### src/rtl/afifo_wr_arbiter.sv
// afifo_wr_arbiter
// Round-robin scheduler for the single AFIFO write port (wclk = clk1).
// Each cycle it grants at most one of NREQ producers. A granted owner keeps
// the port for up to MAX_BURST consecutive beats before the grant rotates.
// The granted beat goes into a one-entry output stage. That stage drives
// winc/wdata and retries every cycle while wfull is high.
//
// Ports:
//   clk1      write-domain clock
//   rst_n     asynchronous active-low reset
//   clr       synchronous clear (drops staged beat, owner/burst to 0)
//   req       per-requester beat request, held with stable data until granted
//   req_data  packed beats, requester i at [i*DSIZE +: DSIZE]
//   gnt       one-hot combinational grant (beat accepted this cycle)
//   wfull     AFIFO full flag
//   winc      AFIFO write enable (registered)
//   wdata     AFIFO write data (registered)
//   owner     index of current/last owner (registered)
//   busy      staged beat pending (same as winc)
//
// Optional build macro AFIFO_ARB_STATS_EN adds two saturating 16-bit
// counters. stall_cnt counts cycles with winc && wfull. beat_cnt counts
// drained beats. clr clears both counters.
module afifo_wr_arbiter #(
    parameter  int DSIZE     = 8,
    parameter  int NREQ      = 4,
    parameter  int MAX_BURST = 4,
    localparam int OW        = (NREQ > 1) ? $clog2(NREQ) : 1
) (
    input  logic                  clk1,
    input  logic                  rst_n,
    input  logic                  clr,
    input  logic [NREQ-1:0]       req,
    input  logic [NREQ*DSIZE-1:0] req_data,
    output logic [NREQ-1:0]       gnt,
    input  logic                  wfull,
    output logic                  winc,
    output logic [DSIZE-1:0]      wdata,
    output logic [OW-1:0]         owner,
    output logic                  busy
`ifdef AFIFO_ARB_STATS_EN
    ,
    output logic [15:0]           stall_cnt,
    output logic [15:0]           beat_cnt
`endif
);

    typedef enum logic [1:0] {
        IDLE = 2'b00,
        SEND = 2'b01,
        HOLD = 2'b10
    } state_t;

    state_t            state, state_nxt;
    logic [3:0]        burst_cnt;
    logic              drain, accept, cont, found;
    logic [OW-1:0]     winner;
    logic [DSIZE-1:0]  slot [NREQ];
    int unsigned       idx;

    for (genvar g = 0; g < NREQ; g++) begin : g_slot
        assign slot[g] = req_data[g*DSIZE +: DSIZE];
    end

    assign winc   = (state != IDLE);
    assign busy   = winc;
    assign drain  = winc && !wfull;
    assign accept = (|req) && !clr && (!winc || drain);

    // Winner selection. The owner keeps the grant while it still requests and
    // its burst budget remains. Otherwise the scan starts at owner+1 and
    // wraps, so the owner is tried last. A lone owner that used up its budget
    // therefore wins again with a fresh burst.
    always_comb begin
        cont   = req[owner] && (burst_cnt < 4'(MAX_BURST));
        found  = cont;
        winner = owner;
        idx    = 0;
        for (int unsigned k = 1; k <= NREQ; k++) begin
            idx = (32'(owner) + k) % 32'(NREQ);
            if (!found && req[OW'(idx)]) begin
                winner = OW'(idx);
                found  = 1'b1;
            end
        end
    end

    always_comb begin
        gnt = '0;
        if (accept && rst_n)
            gnt[winner] = 1'b1;
    end

    always_comb begin
        state_nxt = state;
        if (clr)
            state_nxt = IDLE;
        else if (accept)
            state_nxt = SEND;
        else if (winc && wfull)
            state_nxt = HOLD;
        else
            state_nxt = IDLE;
    end

    always_ff @(posedge clk1 or negedge rst_n) begin
        if (!rst_n)
            state <= IDLE;
        else
            state <= state_nxt;
    end

    // cont is only true below MAX_BURST, so the increment cannot pass it.
    always_ff @(posedge clk1 or negedge rst_n) begin
        if (!rst_n) begin
            wdata     <= '0;
            owner     <= '0;
            burst_cnt <= '0;
        end else if (clr) begin
            owner     <= '0;
            burst_cnt <= '0;
        end else if (accept) begin
            wdata     <= slot[winner];
            owner     <= winner;
            burst_cnt <= cont ? burst_cnt + 4'd1 : 4'd1;
        end
    end

`ifdef AFIFO_ARB_STATS_EN
    always_ff @(posedge clk1 or negedge rst_n) begin
        if (!rst_n) begin
            stall_cnt <= '0;
            beat_cnt  <= '0;
        end else if (clr) begin
            stall_cnt <= '0;
            beat_cnt  <= '0;
        end else begin
            if (winc && wfull && (stall_cnt != '1))
                stall_cnt <= stall_cnt + 16'd1;
            if (drain && (beat_cnt != '1))
                beat_cnt <= beat_cnt + 16'd1;
        end
    end
`endif

endmodule
### config.mk
export PLATFORM = ihp-sg13g2
export DESIGN_NAME = afifo_wr_arbiter
export DESIGN_NICKNAME = d
export VERILOG_FILES = /design/src/rtl/afifo_wr_arbiter.sv
export SDC_FILE = /design/constraint.sdc
export NUM_CORES = 1
export LEC_CHECK = 0
export ABC_CLOCK_PERIOD_IN_PS = 1800
export BUFFER_PORTS_ARGS = -buffer_cell sg13g2_buf_2
export CORE_AREA = 18 18 87 90
export DETAILED_ROUTE_END_ITERATION = 10
export DIE_AREA = 0 0 105 108
export GPL_TIMING_DRIVEN = 0
export PLACE_DENSITY_LB_ADDON = 0.08
export SYNTH_ARGS = -nofsm -noshare
export SYNTH_HDL_FRONTEND = slang
export SYNTH_SLANG_ARGS = --single-unit
### constraint.sdc
create_clock -name clk1 -period 1.8 [get_ports clk1]
set_clock_uncertainty 0.1 [all_clocks]
set_input_delay 0.18 -clock clk1 [delete_from_list [all_inputs] [get_ports clk1]]
set_output_delay 0.18 -clock clk1 [all_outputs]
set_load 0.02 [all_outputs]
==> run_results.csv <==
group,metric,value,unit
routing,detail_route.first_pass.iterations,4,
clock_network,cts-root-to-sink-buffers,2,
yosys,part_of_the_yosys_area_used_for_sequential_elements,36.2,%
yosys,synth_compound_gate_area_share,7.68,%
critical_path,critPathMaxFanout,5,
floorplan,starting_density_of_the_core,43.5,%
floorplan,top_level_ports,56,
yosys,synth.cell_area,2030,sq um
routing,wire_per_inst,26.2,um
critical_path,reg2reg_path_depth,9,
yosys,synth_top_cell_by_area,"sg13g2_dfrbpq_1",
yosys,synth-main-ff-cell,"sg13g2_dfrbpq_1",
floorplan,fp-row-count,18,
floorplan,core,4670,sq um
global_routing,grt_max_degree,9,
sta,tns,0,ns
clock_network,htree_levels,2,
final_layout,finalNonFillerCells,195,
worst_hold_path,timing.hold.worst_path_depth,3,
final_layout,final_instance_area,2830,sq um
global_routing,vias_in_the_first_global_route,1144,
yosys,postSynthAreaPerCell,18.0,sq um
yosys,share_of_the_synthesized_area_in_the_top_cell_type,36.2,%
clock_network,post_cts_hold_buffer_count,0,
critical_path,crit_cells,9,
yosys,post_synthesis_xor_xnor_area_fraction,1.43,%
sta,clock.fmax,0.570,GHz
yosys,synthDistinctLibCells,31,
clock_network,clock_latency,0.19,ns
sta,fanout_violations,0,
placed_design,dp.cells,175,
final_layout,drive_above_1_share,42.6,%
floorplan,num_tap_cells,0,
yosys,netlist_instances,113,
global_routing,overall_fraction_of_global_route_tracks_in_use,6.15,%
critical_path,worst-path-buf-inv,2,
final_layout,diodes,0,
worst_hold_path,holdCritPathClass,"in2reg",
global_routing,antenna_violations_before_repair,0,
floorplan,dieWidth,105,um
critical_path,critPathSlowestCell,"sg13g2_dfrbpq_2",
global_routing,grt_overflow,0,
critical_path,crit_path_cell_trace,"mux2_2 > mux2_1 > o21ai_1 > o21ai_1 > and4_2 > buf_8 > nand3b_1 > nor2_1 > buf_2",
outcome,outcome,"completed",
floorplan,design.die.area,11300,sq um
pwr,power-per-cell-area,524,nW/um^2
placed_design,dpl_cell_area,2580,sq um
global_routing,grt_first_pass_wirelength,7.50,mm
critical_path,req_time_crit_path,1.52,ns
run,drv.max_cap_violation_count,0,
final_layout,layout.nets,234,
sta,relSlewSlack,90.9,%
yosys,syn_nets,153,
yosys,main_combinational_cell_family_by_area_after_synthesis,"multiplexers",
sta,finalMaxSlewViolations,0,
clock_network,worst_setup_hold_path_clk_slew,0.06,ns
clock_network,number_of_clock_buffers_inserted_by_tritoncts,5,
placed_design,routabilityCongestion,0.597,
floorplan,die_height,108,um
pwr,p_leak,134,nW
sta,timing.hold.ws,0.0534,ns
yosys,post_synth_main_area_contributors,"sg13g2_dfrbpq_1 (36%), sg13g2_mux4_1 (15%), sg13g2_mux2_1 (8.9%)",
clock_network,clock-sinks,15,
routing,first_iter_violations,57,
critical_path,path_common_cell,"sg13g2_o21ai_1",
routing,detail_route.drc_violations,0,
pwr,worst_ir_drop_vdd,6.17,mV
sta,final_min_period_over_clock_period,97.5,%
critical_path,setup.worst_path.start_class,"register",
routing,route.vias.total,1119,
critical_path,worstSetupEndpointType,"output pin",
yosys,portion_of_netlist_area_occupied_by_mux_cells,25.9,%
final_layout,layout_common_cells,"sg13g2_buf_2 (62), sg13g2_buf_1 (18), sg13g2_dfrbpq_1 (13)",
routing,drtAntennaViolNets,0,
yosys,synth_seq_cells,15,
placed_design,place.port_buffers,54,
clock_network,cts_root_buffer,"sg13g2_buf_2",
yosys,ys.warnings.count,1,
sta,finalWorstPathRequiredPeriod,1.75,ns
final_layout,area_growth,39.2,%
critical_path,timing.critical_path.arrival,1.47,ns
sta,setup-violations-final,0,
final_layout,layout.cells.most_common,"sg13g2_buf_2",
pwr,finalPower,1.48,mW
critical_path,worstSetupPathType,"reg2out",
sta,max_slew.worst_pin.slew,0.227,ns
yosys,yosys.area_share.simple,21.1,%
placed_design,post-dp-hpwl,4.02,mm
clock_network,tritoncts,"built",
critical_path,timing.critical_path.slowest_cell_delay,0.23,ns
sta,rsz0062_at_grt,"yes",
routing,via_per_inst,5.74,
sta,finalHoldViolations,0,
critical_path,worst_path_dominant_cell_family,"simple AND/OR/NAND/NOR gates",
routing,routed_wirelength,5.11,mm
state kept, by name (all words and copies together), names as in the netlist:
| signal | flops |
|---|---|
| burst_cnt | 3 |
| owner | 2 |
| state | 2 |
| wdata | 8 |
worst paths after layout:
| path | end | slack (ns) | startpoint |
|---|---|---|---|
| hold reg to reg | wdata[7] | 0.22 | wdata[7] |
| min in group asynchronous | wdata[0] | 0.26 | rst_n |
| setup reg to reg | wdata[6] | 0.06 | owner[0] |
| hold / removal | state[1] | 0.05 | wfull |
| setup / recovery | gnt[2] | 0.05 | owner[0] |
| max in group asynchronous | burst_cnt[1] | 1.06 | rst_n |
cell usage after synthesis (2+ instances only):
cell	number
sg13g2_nor3_1	8
sg13g2_a21oi_1	5
sg13g2_mux2_1	10
sg13g2_buf_8	3
sg13g2_nor2_1	10
sg13g2_dfrbpq_1	15
sg13g2_mux2_2	2
sg13g2_nand2b_1	4
sg13g2_inv_1	7
sg13g2_nand2_1	6
sg13g2_o21ai_1	8
sg13g2_mux4_1	8
sg13g2_nand3b_1	2
sg13g2_buf_4	2
sg13g2_xnor2_1	2
sg13g2_and4_1	2
sg13g2_nor4_1	4
sg13g2_nand3_1	2
timing repair:
action / in CTS / in global routing
pin swaps: 3 / 6
setup buffers: 7 / 7
gates resized for setup: 9 / 8
cloned: 0 / 0
setup endpoints to repair: 12 / 6
layer usage:
layer	track usage [%]	vias to the layer above	wire length [um]
Metal5	0	-	0
Metal4	0	0	89
Metal3	8.95	30	2010
Metal1	-	597	-
Metal2	16.4	492	3000
where the power goes:
| part | switching [mW] | internal, mW |
|---|---|---|
| sequential | 0.0387 | 0.592 |
| combinational | 0.298 | 0.403 |
| clock | 0.0798 | 0.0690 |
layout make-up:
type / instances / area, sq um
repair buffers: 76 / 733
fillers: 261 / 1840
flip-flops and latches: 15 / 738
clock inverters: 1 / 5.44
multi-input cells: 84 / 1170
clock buffers: 7 / 59.9
plain buffers: 4 / 68.9
inverters: 8 / 49.0
stage by stage:
| stage | worst slack [ns] | util [%] |
|---|---|---|
| after global placement | -0.0986 | 54.0 |
| final | 0.0458 | 60.5 |
| after CTS | 0.0119 | 58.4 |
| after detailed placement | -0.267 | 55.2 |
| after floorplan | 0.0584 | - |
| after global routing | -0.0412 | 60.5 |
cells by family after synthesis:
group / Yosys count
flops: 15
buf+inv: 14
xor+xnor: 2
simple gates: 46
mux: 20
compound gates: 16
tightest hold or removal path: stages:
cell	delay, ns
sg13g2_buf_2	0.06
sg13g2_nand2_1	0.04
sg13g2_nor2_1	0.03
Power figures use the tool's default switching activity.
